--- src/rtl/mbldcm_pkg.sv ---
// mbldcm_pkg: shared definitions for the BLDC commutator.
// Holds the frequency word width, the six-step phase constants, the
// commutator state encoding and a phase-advance helper.
package mbldcm_pkg;

    localparam int unsigned FREQ_W      = 32;
    localparam int unsigned PHASE_W     = 3;
    localparam int unsigned PHASE_COUNT = 6;
    localparam int unsigned PHASE_MAX   = PHASE_COUNT - 1;

    typedef enum logic [1:0] {
        ST_IDLE   = 2'd0,
        ST_RAMP   = 2'd1,
        ST_LOCKED = 2'd2
    } state_t;

    // Next commutation step, wrapping from the last step back to 0.
    function automatic logic [PHASE_W-1:0] phase_next(input logic [PHASE_W-1:0] phase);
        return (phase == PHASE_W'(PHASE_MAX)) ? '0 : phase + PHASE_W'(1);
    endfunction

endpackage

--- src/rtl/mbldcm_ramp_gen.sv ---
// mbldcm_ramp_gen: ramp-tick divider and slew limiter.
// Ports:
//   clk      in   clock, rising edge
//   rst      in   asynchronous active-high reset
//   target   in   effective target frequency
//   current  out  registered ramped frequency; moves toward target by at
//                 most ramp_step once every ramp_div cycles
module mbldcm_ramp_gen
    import mbldcm_pkg::*;
#(
    parameter int unsigned       ramp_div  = 1000,
    parameter logic [FREQ_W-1:0] ramp_step = 32'd64
) (
    input  logic              clk,
    input  logic              rst,
    input  logic [FREQ_W-1:0] target,
    output logic [FREQ_W-1:0] current
);

    localparam int unsigned      CNT_W    = (ramp_div > 1) ? $clog2(ramp_div) : 1;
    localparam logic [CNT_W-1:0] CNT_LAST = CNT_W'(ramp_div - 1);

    logic [CNT_W-1:0]  tick_cnt;
    logic              tick_c;
    logic [FREQ_W-1:0] slewed_c;

    assign tick_c = (tick_cnt == CNT_LAST);

    // Step toward the target; the distance is always formed as the larger
    // minus the smaller operand so neither overshoot nor wrap can occur.
    always_comb begin
        slewed_c = current;
        if (target > current) begin
            if ((target - current) <= ramp_step) begin
                slewed_c = target;
            end else begin
                slewed_c = current + ramp_step;
            end
        end else if (current > target) begin
            if ((current - target) <= ramp_step) begin
                slewed_c = target;
            end else begin
                slewed_c = current - ramp_step;
            end
        end
    end

    // Free-running tick divider; current frequency only changes on a tick.
    always_ff @(posedge clk or posedge rst) begin
        if (rst) begin
            tick_cnt <= '0;
            current  <= '0;
        end else begin
            tick_cnt <= tick_c ? '0 : tick_cnt + CNT_W'(1);
            if (tick_c) begin
                current <= slewed_c;
            end
        end
    end

endmodule

--- src/rtl/mbldcm_commutator.sv ---
// mbldcm_commutator: six-step BLDC commutation sequencer.
// A slew-limited frequency drives a 32-bit phase accumulator; each
// accumulator carry advances the commutation step.
// Ports:
//   iClock             in   clock, rising edge
//   iReset             in   asynchronous active-high reset
//   iFreqTarget        in   target frequency word
//   iLatchFreqTarget   in   strobe loading iFreqTarget
//   iPhaseUpdate       in   forced commutation step (6/7 ignored)
//   iLatchPhaseUpdate  in   strobe applying iPhaseUpdate
//   iEnable            in   run enable; low ramps the motor down to 0
//   oFreqTarget        out  held target for readback
//   oFreqCurrent       out  ramped frequency (NCO increment)
//   oPhase             out  commutation step 0..5
//   oStep              out  one-cycle pulse per phase advance
//   oFreqReflected     out  high while locked on a nonzero target
//   oStop              out  high while stopped (idle)
module mbldcm_commutator
    import mbldcm_pkg::*;
#(
    parameter int unsigned       pRampDiv  = 1000,
    parameter logic [FREQ_W-1:0] pRampStep = 32'd64
) (
    input  logic               iClock,
    input  logic               iReset,
    input  logic [FREQ_W-1:0]  iFreqTarget,
    input  logic               iLatchFreqTarget,
    input  logic [PHASE_W-1:0] iPhaseUpdate,
    input  logic               iLatchPhaseUpdate,
    input  logic               iEnable,
    output logic [FREQ_W-1:0]  oFreqTarget,
    output logic [FREQ_W-1:0]  oFreqCurrent,
    output logic [PHASE_W-1:0] oPhase,
    output logic               oStep,
    output logic               oFreqReflected,
    output logic               oStop
);

    state_t            state;
    logic [FREQ_W-1:0] eff_target_c;
    logic [FREQ_W-1:0] acc;
    logic [FREQ_W:0]   acc_sum_c;
    logic              force_c;

    // Held target register for readback and ramp reference.
    always_ff @(posedge iClock or posedge iReset) begin
        if (iReset) begin
            oFreqTarget <= '0;
        end else if (iLatchFreqTarget) begin
            oFreqTarget <= iFreqTarget;
        end
    end

    assign eff_target_c = iEnable ? oFreqTarget : '0;

    mbldcm_ramp_gen #(
        .ramp_div  (pRampDiv),
        .ramp_step (pRampStep)
    ) u_ramp_gen (
        .clk     (iClock),
        .rst     (iReset),
        .target  (eff_target_c),
        .current (oFreqCurrent)
    );

    assign acc_sum_c = {1'b0, acc} + {1'b0, oFreqCurrent};
    assign force_c   = iLatchPhaseUpdate && (iPhaseUpdate <= PHASE_W'(PHASE_MAX));

    // Phase accumulator and step counter; a forced phase overrides a carry.
    always_ff @(posedge iClock or posedge iReset) begin
        if (iReset) begin
            acc    <= '0;
            oPhase <= '0;
            oStep  <= 1'b0;
        end else if (force_c) begin
            acc    <= '0;
            oPhase <= iPhaseUpdate;
            oStep  <= 1'b0;
        end else begin
            acc   <= acc_sum_c[FREQ_W-1:0];
            oStep <= acc_sum_c[FREQ_W];
            if (acc_sum_c[FREQ_W]) begin
                oPhase <= phase_next(oPhase);
            end
        end
    end

    // Run-state machine; status outputs are registered alongside the state.
    always_ff @(posedge iClock or posedge iReset) begin
        if (iReset) begin
            state          <= ST_IDLE;
            oStop          <= 1'b1;
            oFreqReflected <= 1'b0;
        end else begin
            case (state)
                ST_IDLE: begin
                    if (eff_target_c != '0) begin
                        state <= ST_RAMP;
                        oStop <= 1'b0;
                    end
                end
                ST_RAMP: begin
                    if ((oFreqCurrent == eff_target_c) && (oFreqCurrent != '0)) begin
                        state          <= ST_LOCKED;
                        oFreqReflected <= 1'b1;
                    end else if ((oFreqCurrent == '0) && (eff_target_c == '0)) begin
                        state <= ST_IDLE;
                        oStop <= 1'b1;
                    end
                end
                ST_LOCKED: begin
                    if (eff_target_c != oFreqCurrent) begin
                        state          <= ST_RAMP;
                        oFreqReflected <= 1'b0;
                    end
                end
                default: begin
                    state          <= ST_IDLE;
                    oStop          <= 1'b1;
                    oFreqReflected <= 1'b0;
                end
            endcase
        end
    end

endmodule

--- config.mk ---
export PLATFORM = asap7
export DESIGN_NAME = mbldcm_commutator
export DESIGN_NICKNAME = d
export VERILOG_FILES = /design/src/rtl/mbldcm_pkg.sv /design/src/rtl/mbldcm_ramp_gen.sv /design/src/rtl/mbldcm_commutator.sv
export SDC_FILE = /design/constraint.sdc
export NUM_CORES = 1
export LEC_CHECK = 0
export BUFFER_PORTS_ARGS = -buffer_cell BUFx2_ASAP7_75t_R
export CAP_MARGIN = 20
export CORE_MARGIN = 1
export CORE_UTILIZATION = 51
export CORNER = BC
export DETAILED_ROUTE_END_ITERATION = 8
export PLACE_DENSITY = 0.71
export SETUP_SLACK_MARGIN = 30.0
export SLEW_MARGIN = 10
export SYNTH_ARGS = -nofsm -noshare
export SYNTH_HDL_FRONTEND = slang
export SYNTH_SLANG_ARGS = --single-unit
export TNS_END_PERCENT = 1
--- constraint.sdc ---
# times in ps, capacitances in fF
create_clock -name iClock -period 1174 [get_ports iClock]
set_input_delay 58.7 -clock iClock [delete_from_list [all_inputs] [get_ports iClock]]
set_output_delay 58.7 -clock iClock [all_outputs]
set_load 2 [all_outputs]
## Word level (Yosys, flattened, before mapping)

Cells that the tools add are included.

| cells by class | value |
|---|---|
| equal/unequal tests | 12 |
| magnitude comparators | 5 |
| bitwise logic cells | 2 |
| add/sub/neg operators | 7 |
| muxes and demuxes | 23 |
| reduce and logical (&&, ||, !) cells | 14 |

Operator list:

| cell | number |
|---|---|
| 32-bit two-way mux | 6 |
| 32-bit > comparator | 2 |
| 32-bit by 7-bit less-or-equal comparator with 1-bit output (second input constant) | 2 |
| 32-bit logical NOT | 2 |
| 32-bit nonzero test | 2 |
| 32-bit subtractor | 2 |
| 32-bit by 32-bit adder with 33-bit output | 1 |
| 32-bit by 7-bit adder with 32-bit output (second input constant) | 1 |
| 32-bit equality test | 1 |
| 32-bit inequality test | 1 |
| 32-bit by 7-bit subtractor with 32-bit output (second input constant) | 1 |
| 10-bit by 1-bit adder with 10-bit output (second input constant) | 1 |
| 10-bit equality test (second input constant) | 1 |
| 10-bit two-way mux | 1 |
| 2-bit inequality test (second input constant) | 5 |
| 3-bit two-way mux | 3 |
| 2-bit two-way mux | 4 |
| 1-bit two-way mux | 6 |
| 1-bit case mux with 3 select lines | 2 |
| 2-bit case mux with 3 select lines | 1 |
| 3-bit AND reduction | 2 |
| 4-bit AND reduction | 1 |
| 2-bit nonzero test | 2 |
| 3-bit by 1-bit adder with 3-bit output (second input constant) | 1 |
| 9 further kinds | 12 |

| storage, ports and cells | value |
|---|---|
| logic and storage cells | 72 |
| output and inout bits | 70 |
| register bits after elaboration | 114 |

## Longest topological paths before layout

Gate-level depths: netlist of the first run.

| depth | value |
|---|---|
| word-level depth | 6 |
| gate-level depth with buffers | 17 |
| depth with buffers taken out | 15 |

## Modules after synthesis

Synthesis of the first run repeated with hierarchy kept, for this count alone.

| second synthesis, totals | value |
|---|---|
| cell total of the unflattened synthesis | 1982 |
| area total of the unflattened synthesis | 240.891 um^2 |

By module, submodules not included:

| module | area each (um^2) | seq. area each (um^2) | times used | cells each |
|---|---|---|---|---|
| mbldcm_ramp_gen | 146.121 | 15.921 | 1 | 1215 |
| mbldcm_commutator | 94.770 | 27.294 | 1 | 767 |

## Worst setup path before layout of the first run

No wires, ideal clock.

| timing | value |
|---|---|
| path kind | input -> register |
| from | in iEnable |
| to | reg u_ramp_gen.current[7] |
| setup slack | 730.7 ps |
| stages on the path | 16 |
| arrival time | 428.5 ps |
| cell sequence | INVx2 > BUFx3 > BUFx3 > AO21x1 > AO32x1 > OA211x2 > OR4x1 > AO211x2 > XOR2x2 > AND5x1 > AND4x1 > AND4x1 > OR2x2 > BUFx2 > OA21x2 > OA222x2 |

| between the ends | value |
|---|---|
| cells in the longest elaborated chain, start to end | 6 |
| elaborated cells between the ends (all ways) | 13 |
| classes of those cells | add/sub: 2; order compare: 4; mux: 5; reduce/logical: 2 |

RTL lines:

| element | RTL line | text |
|---|---|---|
| from (decl) | mbldcm_commutator.sv:30 | `input logic iEnable,` |
| 32-bit two-way mux (*) | mbldcm_commutator.sv:54 | `assign eff_target_c = iEnable ? oFreqTarget : '0;` |
| 32-bit subtractor | mbldcm_ramp_gen.sv:40 | `if ((current - target) <= ramp_step) begin` |
| 32-bit by 7-bit less-or-equal comparator with 1-bit output | mbldcm_ramp_gen.sv:40 |  |
| 32-bit two-way mux | mbldcm_ramp_gen.sv:40 |  |
| 32-bit two-way mux | mbldcm_ramp_gen.sv:39 | `end else if (current > target) begin` |
| 32-bit two-way mux | mbldcm_ramp_gen.sv:33 | `if (target > current) begin` |
| to (signal assigned) | mbldcm_ramp_gen.sv:56 | `current <= slewed_c;` |
| to (decl) | mbldcm_ramp_gen.sv:17 | `output logic [FREQ_W-1:0] current` |

Mark *: on every way between the ends. The rest lies on a longest branch, timed or not. The select of a mux whose other input is x is not followed.
A chain may end at the register's enable or synchronous reset.

## Final worst setup path of the first run

| timing | value |
|---|---|
| from | in iEnable |
| to | reg u_ramp_gen.current[6] |

The elaborated chain is that of the path after synthesis.

==> impl_metrics.py, run 1 <==
metrics = {
    "drt": {
        "avgViaCountPerCell": 8.96,
        "detail_route.wirelength_um": 6030,
        "detail_route.first_pass.iterations": 4,
        "post-route-drc-count": 0,
        "detailedRoute.firstIterationViolations": 607,
        "wl_m2_um": 2130,
        "route.detailed.wl_per_inst_um": 2.84,
        "drt.antenna.violating_nets": 0,
        "m3WireLength_um": 2940,
        "route.m4.wl_um": 759,
        "vias": 19000,
    },
    "worst_setup_path": {
        "cp_cell_sequence": "BUFx2 -> INVx2 -> OR3x1 -> AO221x1 -> AOI22x1 -> AND2x2 -> AO22x2 -> AO211x2 -> AND5x1 -> AND4x1 -> AND4x1 -> NOR2x1 -> OR4x1 -> OA211x2",
        "worst_path_max_delay_cell": "INVx2_ASAP7_75t_R",
        "cp_startpoint_kind": "input port",
        "worstRegToRegCells": 13,
        "setup.worst_path.class": "input port to flip-flop",
        "worstPathRequired_ps": 1227,
        "worstSetupEndpointType": "flip-flop",
        "critPathArrivalTime_ps": 759,
        "setup.worst_path.start": "iEnable",
        "timing.rr.start": "u_ramp_gen.current[7]",
        "reg2reg_end": "u_ramp_gen.current[27]",
        "worst-path-max-fanout": 69,
        "cp_slowest_stage_delay_ps": 125,
        "timing.critical_path.mode_cell": "AND4x1_ASAP7_75t_R",
        "worst-r2r-setup-slack_ps": 568,
    },
    "clocking": {
        "setup_fix_bufs_post_cts": 0,
        "root_buffer": "BUFx4_ASAP7_75t_R",
        "tritoncts.num_buffers": 17,
        "clk_path_buf_depth": 2,
        "ctsResizeCount": 0,
        "cts_tree": "done",
        "clkSlewWorstSetupHoldPaths_ps": 13,
        "postCtsHoldBufs": 0,
        "cts_max_level": 4,
        "clkLatencyLatePin_ps": 64,
        "number_of_sinks_on_the_clock_net": 114,
    },
    "global_routing": {
        "grt_max_degree": 78,
        "grt_use_m4_pct": 2.90,
        "grt.m3_usage_pct": 27.3,
        "grt.busiest_layer": "M2",
        "globalRouteTotalUtil_pct": 13.5,
        "grt_pass1_wl_um": 9010,
        "via_count_of_the_first_global_routing_pass": 16400,
        "global_route.overflow_total": 0,
        "m2_usage_pct": 32.1,
    },
    "sta": {
        "max_slew.worst_pin.slew_ps": 265,
        "final.setup.tns_ps": 0,
        "postLayoutSetupSlackWorst_ps": 468,
        "timing.final.setup_violations": 0,
        "setup_repair_after_global_routing_missed_its_margin": "false",
        "period_minus_slack_ps": 706,
        "clock_skew_ps": 4.86,
        "total_count_of_max_transition_violations_in_the_final_report": 0,
        "finalHoldViolations": 0,
        "slew_headroom_pct": 17.1,
        "fmax_achieved_ghz": 1.42,
        "period_share_pct": 60.1,
    },
    "synth": {
        "yosys.cell_types.count": 46,
        "ys_seq_area_share_pct": 19.4,
        "synth_top_cells_by_area": "DFFASRHQNx1_ASAP7_75t_R, AND2x2_ASAP7_75t_R, NAND2x1_ASAP7_75t_R",
        "synth-async-reset-ratio_pct": 100,
        "syn_inst": 1841,
        "synth_top_cell_area_share_pct": 19.4,
        "yosysWarningCount": 1,
        "synthesis.area_um2": 222,
        "synth_largest_area_cell": "DFFASRHQNx1_ASAP7_75t_R",
        "postSynthAreaPerCell_um2": 0.121,
        "synth-main-ff-cell": "DFFASRHQNx1_ASAP7_75t_R",
        "top_count_cell_post_synth": "AND2x2_ASAP7_75t_R",
        "ys_ff_latch": 114,
        "post_synth_most_frequent_cells": "AND2x2_ASAP7_75t_R, NAND2x1_ASAP7_75t_R, AO21x1_ASAP7_75t_R",
    },
    "die": {
        "dieWidth_um": 22.9,
        "placementRows": 77,
        "floorplan.io_pins": 110,
        "starting_density_pct": 51.3,
        "die_y_um": 22.9,
        "coreArea_um2": 433,
        "die-area_um2": 523,
    },
    "cells_and_area": {
        "fillCellCount": 2243,
        "finish.utilization_pct": 54.4,
        "layout-drive-gt1-share_pct": 39.1,
        "design.final.nets": 1998,
        "areaGrowthSynthToFinish_pct": 6.01,
        "antenna-diode-count": 0,
    },
    "min_path": {
        "hold_depth": 4,
        "startpoint_of_the_tightest_hold_check_path": "iFreqTarget[26]",
        "min_path_type": "input port to flip-flop",
        "hold_end": "oFreqTarget[26]",
    },
    "run": {
        "max_cap_violations": 0,
    },
    "place": {
        "dpl.hpwl_um": 4770,
        "place_congestion": 0.645,
        "port-buffer-count": 109,
        "placement.setup.worst_slack_ps": 445,
    },
    "run_status": {
        "run_status": "complete, no violations",
    },
    "power_and_ir_drop": {
        "cellPowerDensity_nw_per_um2": 2400,
        "p_leak_nw": 148,
        "ir_worst_vdd_mv": 1.13,
    },
}
==> through the flow <==
step	power (mW)	std cells	instance area, µm²	hold WS (ps)
detailed placement	0.386	2092	230	41.3
floorplan	0.355	1954	227	38.0
global route	0.583	2122	236	9.58
finish	0.566	2122	236	14.0
CTS	0.565	2122	236	10.4
global placement	0.385	2092	230	39.9
==> layout make-up <==
| type | count | area [µm²] | area share, % |
|---|---|---|---|
| clock inverter | 6 | 0.525 | 0.223 |
| sequential | 114 | 43.2 | 18.3 |
| tap | 154 | 4.49 | 1.91 |
| tie | 114 | 4.99 | 2.12 |
| multi-input combinational | 1467 | 164 | 69.5 |
| inverter | 132 | 5.85 | 2.48 |
| timing repair buffer | 111 | 8.12 | 3.45 |
| clock buffer | 24 | 4.67 | 1.98 |
==> report_power, final <==
part	total (mW)	internal [mW]	switching, mW	leakage (nW)
logic	0.249	0.125	0.124	131
registers	0.138	0.123	0.0151	12.8
clock network	0.179	0.113	0.0655	4.78
==> per-layer routing <==
layer	up-vias	part of all wire, %
M3	1575	49
M1	6795	-
M7	-	0
M6	0	0
M5	0	3.3
M2	10400	35
M4	189	13
==> worst max-delay path: cells and delay by family <==
kind / cells / cell delay [ps]
buf+inv: 2 / 195
simple gates: 7 / 303
compound gates: 5 / 138
==> logic make-up (layout without fill, tap and decap cells) <==
| kind of cell | count (synthesis) | after routing | share of synthesized area, % |
|---|---|---|---|
| flip-flops | 114 | 114 | 19.4 |
| XOR/XNOR | 130 | 130 | 9.39 |
| AO/OA/AOI/OAI | 582 | 582 | 32.1 |
| AND/OR/NAND/NOR | 720 | 720 | 30.1 |
| buffers and inverters | 259 | 273 | 6.85 |
| adder cells (fa/ha/maj) | 35 | 35 | 2.10 |
| other | 1 | 114 | 0.0197 |
==> cells in the final DEF, fill, tap and decap left out, types with 50 or more instances in the layout <==
master                   synthesis  final
XNOR2x2_ASAP7_75t_R             75     75
OA211x2_ASAP7_75t_R             61     61
OA21x2_ASAP7_75t_R             102    102
AND3x1_ASAP7_75t_R              53     53
AND2x2_ASAP7_75t_R             195    195
NAND2x1_ASAP7_75t_R            152    152
OR2x2_ASAP7_75t_R               50     50
OR3x1_ASAP7_75t_R              105    105
INVx1_ASAP7_75t_R              128    127
AO21x1_ASAP7_75t_R             141    141
TIEHIx1_ASAP7_75t_R              1    114
DFFASRHQNx1_ASAP7_75t_R        114    114
XOR2x2_ASAP7_75t_R              54     54
BUFx2_ASAP7_75t_R              121    110
==> sequential cells by signal, indices dropped and copies added (netlist names) <==
register	cells
acc	32
oFreqTarget	32
u_ramp_gen.current	32
u_ramp_gen.tick_cnt	10
oPhase	3
state	2
oFreqReflected	1
oStep	1
oStop	1
==> worst max path at each step <==
stage | endpoint | slack [ps] | depth (start not counted)
final | u_ramp_gen.current[6] | 468 | 14
after global routing | u_ramp_gen.current[6] | 469 | 14
after CTS | u_ramp_gen.current[26] | 506 | 14
after detailed placement | u_ramp_gen.current[3] | 445 | 14
after global placement | u_ramp_gen.current[6] | 452 | 14
after floorplan | u_ramp_gen.current[7] | 731 | 16
Power figures use the tool's default switching activity.
==> inputs of run 2 (changes only) <==
- clock period: 1174 -> 690 ps (I/O delays scaled with it)
==> run 2 against run 1 <==
Compared with the run above: sequential cell count did not move; clock-buffer cell count fell by 2; die area did not move; non-clock buffer count rose by 76; worst setup slack got worse by 350 ps; global-route usage rose by 0.23 points.
==> impl_metrics.py, run 2 (synthesis results as in run 1) <==
metrics = {
    "clocking": {
        "clkSlewWorstSetupHoldPaths_ps": 14,
        "root_buffer": "BUFx4_ASAP7_75t_R",
        "cts_tree": "done",
        "clkLatencyLatePin_ps": 67,
        "clk_path_buf_depth": 2,
        "tritoncts.num_buffers": 17,
        "setup_fix_bufs_post_cts": 0,
        "number_of_sinks_on_the_clock_net": 114,
        "cts_max_level": 4,
    },
    "sta": {
        "clock_skew_ps": 8.33,
        "slew_headroom_pct": 4.46,
        "finalHoldViolations": 0,
        "fmax_achieved_ghz": 1.76,
        "setup_repair_after_global_routing_missed_its_margin": "false",
        "total_count_of_max_transition_violations_in_the_final_report": 0,
        "period_minus_slack_ps": 568,
        "timing.hold.ws_ps": 2.18,
        "max_slew.worst_pin.slew_ps": 306,
        "postLayoutSetupSlackWorst_ps": 122,
        "final.setup.tns_ps": 0,
        "period_share_pct": 82.4,
        "timing.final.setup_violations": 0,
    },
    "cells_and_area": {
        "biggestRegsByFlops": "acc x32, oFreqTarget x32, u_ramp_gen.current x32",
        "fillCellCount": 2315,
        "layout_common_cells": "AND2x2_ASAP7_75t_R, BUFx2_ASAP7_75t_R, NAND2x1_ASAP7_75t_R",
        "design.final.nets": 2074,
        "areaGrowthSynthToFinish_pct": 8.66,
        "layout-drive-gt1-share_pct": 41.4,
        "layout_commonest_cell": "AND2x2_ASAP7_75t_R",
        "antenna-diode-count": 0,
    },
    "worst_setup_path": {
        "setup.worst_path.start": "u_ramp_gen.current[8]",
        "worstRegToRegCells": 14,
        "timing.rr.start": "u_ramp_gen.current[8]",
        "critPathArrivalTime_ps": 624,
        "worstSetupEndpointType": "flip-flop",
        "worst-path-max-fanout": 26,
        "worstPathRequired_ps": 746,
        "cp_startpoint_kind": "flip-flop",
        "setup.worst_path.class": "flip-flop to flip-flop",
    },
    "drt": {
        "route.m4.wl_um": 809,
        "detailedRoute.firstIterationViolations": 442,
        "wl_m2_um": 2110,
        "detail_route.first_pass.iterations": 4,
        "post-route-drc-count": 0,
        "m3WireLength_um": 3030,
        "vias": 19100,
        "detail_route.wirelength_um": 6130,
        "route.detailed.wl_per_inst_um": 2.79,
        "drt.antenna.violating_nets": 0,
        "avgViaCountPerCell": 8.70,
    },
    "min_path": {
        "hold_depth": 5,
        "startpoint_of_the_tightest_hold_check_path": "iFreqTarget[28]",
        "min_path_type": "input port to flip-flop",
    },
    "power_and_ir_drop": {
        "p_seq_share_pct": 24.4,
        "cellPowerDensity_nw_per_um2": 4000,
        "intPower_mw": 0.608,
        "comb_power_share_pct": 44.7,
        "netSwitchingFraction_pct": 37.0,
        "netSwitchingPower_mw": 0.358,
        "ir_worst_vdd_mv": 2.21,
        "p_leak_nw": 153,
        "pwr-share-clk_pct": 30.9,
    },
    "run": {
        "max_cap_violations": 0,
    },
    "run_status": {
        "run_status": "complete, no violations",
    },
    "global_routing": {
        "grt_max_degree": 140,
        "grt_pass1_wl_um": 9180,
        "globalRouteTotalUtil_pct": 13.7,
        "global_route.overflow_total": 0,
        "via_count_of_the_first_global_routing_pass": 16700,
    },
    "place": {
        "placement.setup.worst_slack_ps": 145,
        "port-buffer-count": 109,
        "place_congestion": 0.661,
        "dpl.hpwl_um": 4820,
    },
    "die": {
        "floorplan.io_pins": 110,
        "die_y_um": 22.9,
        "dieWidth_um": 22.9,
        "starting_density_pct": 51.3,
        "coreArea_um2": 433,
        "placementRows": 77,
        "die-area_um2": 523,
    },
}
[run 2: cell count changes in the layout (fill, tap and decap cells not counted)]
| cell | change |
|---|---|
| BUFx8_ASAP7_75t_R | -3 |
| BUFx2_ASAP7_75t_R | +59 |
| INVx3_ASAP7_75t_R | +1 |
| INVx5_ASAP7_75t_R | +2 |
| BUFx3_ASAP7_75t_R | +15 |
| INVx4_ASAP7_75t_R | +1 |
| BUFx6f_ASAP7_75t_R | +3 |
[run 2: worst paths after layout]
kind	end	slack, ps
worst max-delay path	u_ramp_gen.current[27]	122
worst min-delay path	oFreqTarget[28]	2
worst min register to register	u_ramp_gen.tick_cnt[0]	39
worst max register to register	u_ramp_gen.current[27]	122
min in group asynchronous	acc[5]	7
max in group asynchronous	u_ramp_gen.current[27]	601
[run 2: routing by layer]
metal	GRT usage, %	share of wire [%]
M7	0	0
M6	0	0.065
M5	3.07	3.0
M4	3.23	13
M3	28.0	49
M2	32.3	34
[run 2: layout make-up]
class	count	area (µm²)	area share (%)
Clock buffer	22	4.21	1.74
Clock inverter	10	0.889	0.368
Inverter	132	5.85	2.42
Multi-Input combinational cell	1467	164	67.8
Sequential cell	114	43.2	17.9
Tap cell	154	4.49	1.86
Tie cell	114	4.99	2.06
Timing Repair Buffer	187	14.1	5.84
[run 2: critical path, stage by stage, from the launching register on]
cell and delay (ps):
DFFASRHQNx1_ASAP7_75t_R 77, INVx1_ASAP7_75t_R 50, OA211x2_ASAP7_75t_R 47, AOI221x1_ASAP7_75t_R 32, AND3x1_ASAP7_75t_R 24, AOI211x1_ASAP7_75t_R 27
AOI22x1_ASAP7_75t_R 21, AND4x1_ASAP7_75t_R 26, OA211x2_ASAP7_75t_R 20, AND5x1_ASAP7_75t_R 30, AND4x1_ASAP7_75t_R 23, BUFx3_ASAP7_75t_R 21
NOR2x1_ASAP7_75t_R 66, OR4x1_ASAP7_75t_R 40, OA211x2_ASAP7_75t_R 28
[run 2: per-stage QoR]
step	instance area [µm²]	util (%)	power (mW)	instances
floorplan	227	-	0.605	1954
global placement	232	53.6	0.655	2110
detailed placement	232	53.6	0.657	2110
CTS	241	55.6	0.962	2194
global route	242	55.7	0.993	2200
finish	242	55.7	0.966	2200
[run 2: power by group through the flow]
stage	clock, mW	sequential (mW)	combinational, mW
after floorplan	0	0.233	0.372
after global placement	0	0.238	0.416
after detailed placement	0	0.239	0.418
after CTS	0.301	0.235	0.426
after global routing	0.310	0.237	0.446
final	0.298	0.235	0.432
[run 2: timing repair]
action / 4_1_cts / 5_1_grt
endpoints found under the hold margin: 37 / 6
hold buffers: 52 / 6
resized for setup: 0 / 0
==> inputs of run 3 (changes only) <==
- ABC_AREA: not set -> 1
- PLACE_DENSITY: 0.71 -> 0.74
- clock period: 690 -> 520 ps (I/O delays scaled with it)
==> run 3 against run 2 <==
Compared with the run above: via count decreased by 8.0%; core utilization grew 1.3 points; synthesized cell count up 4.2%; cell area is 2.4% higher; global-route usage shrank 1.0 points; final cell count is 7.9% higher; wire length decreased by 10%; worst setup slack worse by 69 ps.
==> impl_metrics.py, run 3 <==
metrics = {
    "synth": {
        "postSynthAreaPerCell_um2": 0.116,
        "syn_inst": 1918,
        "synth_fa_ha_area_share_pct": 0.209,
        "dominant_combinational_cell_family_by_area_after_synthesis": "simple AND/OR/NAND/NOR gates",
        "ys_seq_area_share_pct": 19.4,
        "ys_ff_latch": 114,
        "yosys.cell_types.count": 41,
        "synth-simple-area-share_pct": 34.9,
        "synth-compound-area-share_pct": 27.0,
        "synth-main-ff-cell": "DFFASRHQNx1_ASAP7_75t_R",
        "synth_top_cell_area_share_pct": 19.4,
        "synth_top_cells_by_area": "DFFASRHQNx1_ASAP7_75t_R, OAI21x1_ASAP7_75t_R, NAND2x1_ASAP7_75t_R",
        "post_synth_most_frequent_cells": "NAND2x1_ASAP7_75t_R, NOR2x1_ASAP7_75t_R, INVx1_ASAP7_75t_R",
        "yosysWarningCount": 1,
        "top_count_cell_post_synth": "NAND2x1_ASAP7_75t_R",
        "xor_xnor_portion_of_the_synthesized_cell_area_pct": 10.1,
        "synth-async-reset-ratio_pct": 100,
        "synthesis.area_um2": 223,
        "synth_largest_area_cell": "DFFASRHQNx1_ASAP7_75t_R",
    },
    "drt": {
        "detailedRoute.firstIterationViolations": 323,
        "avgViaCountPerCell": 7.43,
        "post-route-drc-count": 0,
        "detail_route.first_pass.iterations": 4,
        "vias": 17600,
        "route.detailed.wl_per_inst_um": 2.32,
        "detail_route.wirelength_um": 5500,
        "drt.antenna.violating_nets": 0,
    },
    "die": {
        "placementRows": 77,
        "coreArea_um2": 433,
        "dieWidth_um": 22.9,
        "starting_density_pct": 51.4,
        "floorplan.io_pins": 110,
        "die_y_um": 22.9,
        "die-area_um2": 525,
    },
    "clocking": {
        "number_of_sinks_on_the_clock_net": 114,
        "postCtsHoldBufs": 102,
        "tritoncts.num_buffers": 17,
        "ctsResizeCount": 0,
        "clkSlewWorstSetupHoldPaths_ps": 12,
        "clk_path_buf_depth": 2,
        "cts_max_level": 4,
        "setup_fix_bufs_post_cts": 0,
        "root_buffer": "BUFx4_ASAP7_75t_R",
        "clkLatencyLatePin_ps": 65,
        "cts_tree": "done",
    },
    "worst_setup_path": {
        "cp_startpoint_kind": "flip-flop",
        "worst-r2r-setup-slack_ps": 53,
        "worst-path-max-fanout": 34,
        "critPathArrivalTime_ps": 514,
        "setup.worst_path.class": "flip-flop to flip-flop",
        "worstPathRequired_ps": 567,
        "reg2reg_end": "u_ramp_gen.current[6]",
        "timing.rr.start": "u_ramp_gen.current[13]",
        "worstSetupEndpointType": "flip-flop",
        "worstRegToRegCells": 19,
    },
    "global_routing": {
        "via_count_of_the_first_global_routing_pass": 16000,
        "grt_max_degree": 65,
        "grt_pass1_wl_um": 8490,
        "global_route.overflow_total": 0,
        "globalRouteTotalUtil_pct": 12.7,
    },
    "sta": {
        "finalHoldViolations": 0,
        "period_share_pct": 89.8,
        "final.setup.tns_ps": 0,
        "postLayoutSetupSlackWorst_ps": 53.2,
        "max_slew.worst_pin.slew_ps": 238,
        "setup_repair_after_global_routing_missed_its_margin": "false",
        "period_minus_slack_ps": 467,
        "fmax_achieved_ghz": 2.14,
        "timing.final.setup_violations": 0,
        "total_count_of_max_transition_violations_in_the_final_report": 0,
        "slew_headroom_pct": 25.5,
        "clock_skew_ps": 4.60,
    },
    "power_and_ir_drop": {
        "cellPowerDensity_nw_per_um2": 7060,
        "ir_worst_vdd_mv": 2.88,
        "p_leak_nw": 145,
        "totalPowerFinal_mw": 1.75,
    },
    "place": {
        "place_congestion": 0.643,
        "port-buffer-count": 109,
        "placement.setup.worst_slack_ps": 48.6,
        "dpl.hpwl_um": 4610,
    },
    "cells_and_area": {
        "biggestRegsByFlops": "acc x32, oFreqTarget x32, u_ramp_gen.current x32",
        "fillCellCount": 2290,
        "antenna-diode-count": 0,
        "design.final.nets": 2247,
        "layout_commonest_cell": "NAND2x1_ASAP7_75t_R",
        "layout-drive-gt1-share_pct": 27.1,
        "layout_common_cells": "NAND2x1_ASAP7_75t_R, NOR2x1_ASAP7_75t_R, INVx1_ASAP7_75t_R",
        "areaGrowthSynthToFinish_pct": 10.9,
    },
    "min_path": {
        "min_path_type": "input port to asynchronous set/reset pin",
    },
    "run_status": {
        "run_status": "complete, no violations",
    },
    "run": {
        "max_cap_violations": 0,
    },
}
[run 3: area by class of cell]
class,count,area (µm²),share of cell area [%]
tie,114,4.99,2.02
timing repair buffer,223,16.6,6.72
clock buffer,18,3.54,1.43
clock inverter,14,1.46,0.590
inverter,259,11.9,4.79
multi-input combinational,1477,161,65.2
sequential,114,43.2,17.5
tap,154,4.49,1.82
[run 3: metal layers]
metal	routed length, µm	vias up	track usage, %
M5	135	2	2.47
M2	1940	9714	28.6
M4	541	146	2.48
M6	0	2	0.0117
M3	2890	1119	27.5
M1	-	6637	-
M7	3	-	0.0638
[run 3: worst max path at each step]
stage	cells past startpoint	to	startpoint	slack, ps
after global routing	19	u_ramp_gen.current[6]	u_ramp_gen.current[13]	32
after CTS	18	u_ramp_gen.current[6]	u_ramp_gen.current[13]	61
after detailed placement	20	u_ramp_gen.current[6]	iEnable	49
final	19	u_ramp_gen.current[6]	u_ramp_gen.current[13]	53
after floorplan	19	u_ramp_gen.current[1]	oFreqTarget[6]	135
after global placement	20	u_ramp_gen.current[6]	iEnable	53
[run 3: critical path, stage by stage (launching register included)]
cell                     delay (ps)
DFFASRHQNx1_ASAP7_75t_R          69
INVx4_ASAP7_75t_R                20
OAI21x1_ASAP7_75t_R              18
NAND2x1_ASAP7_75t_R              25
NOR2x1_ASAP7_75t_R               30
NAND2x2_ASAP7_75t_R              24
NOR2x1_ASAP7_75t_R               22
NAND2x1_ASAP7_75t_R              20
INVx1_ASAP7_75t_R                13
NAND2x1_ASAP7_75t_R              11
NAND2x1_ASAP7_75t_R               8
XOR2x2_ASAP7_75t_R               22
NAND2x1_ASAP7_75t_R              13
NOR3x1_ASAP7_75t_R               15
NAND3x1_ASAP7_75t_R              14
OAI21x1_ASAP7_75t_R              17
BUFx3_ASAP7_75t_R                45
NAND3x1_ASAP7_75t_R              23
NAND2x1_ASAP7_75t_R              10
AOI21x1_ASAP7_75t_R               9
[run 3: through the flow]
stage | std cells | util [%] | instance area [µm²] | hold slack [ps]
after floorplan | 2031 | - | 228 | 28.3
after global placement | 2239 | 54.2 | 235 | 36.9
after detailed placement | 2239 | 54.2 | 235 | 37.9
after CTS | 2373 | 57.1 | 247 | 2.58
after global routing | 2373 | 57.1 | 247 | 1.83
final | 2373 | 57.1 | 247 | 1.18
[run 3: cell families after synthesis]
kind of cell    after synthesis
other cells                   1
flops                       114
buf+inv                     326
compound gates              547
fa+ha+maj                     3
xor+xnor                    141
simple gates                786
[run 3: report_power, final]
part | internal, mW | total [mW] | switching, mW | leakage, nW
combinational | 0.421 | 0.996 | 0.574 | 128
sequential | 0.319 | 0.377 | 0.0578 | 12.8
clock | 0.208 | 0.375 | 0.167 | 4.30
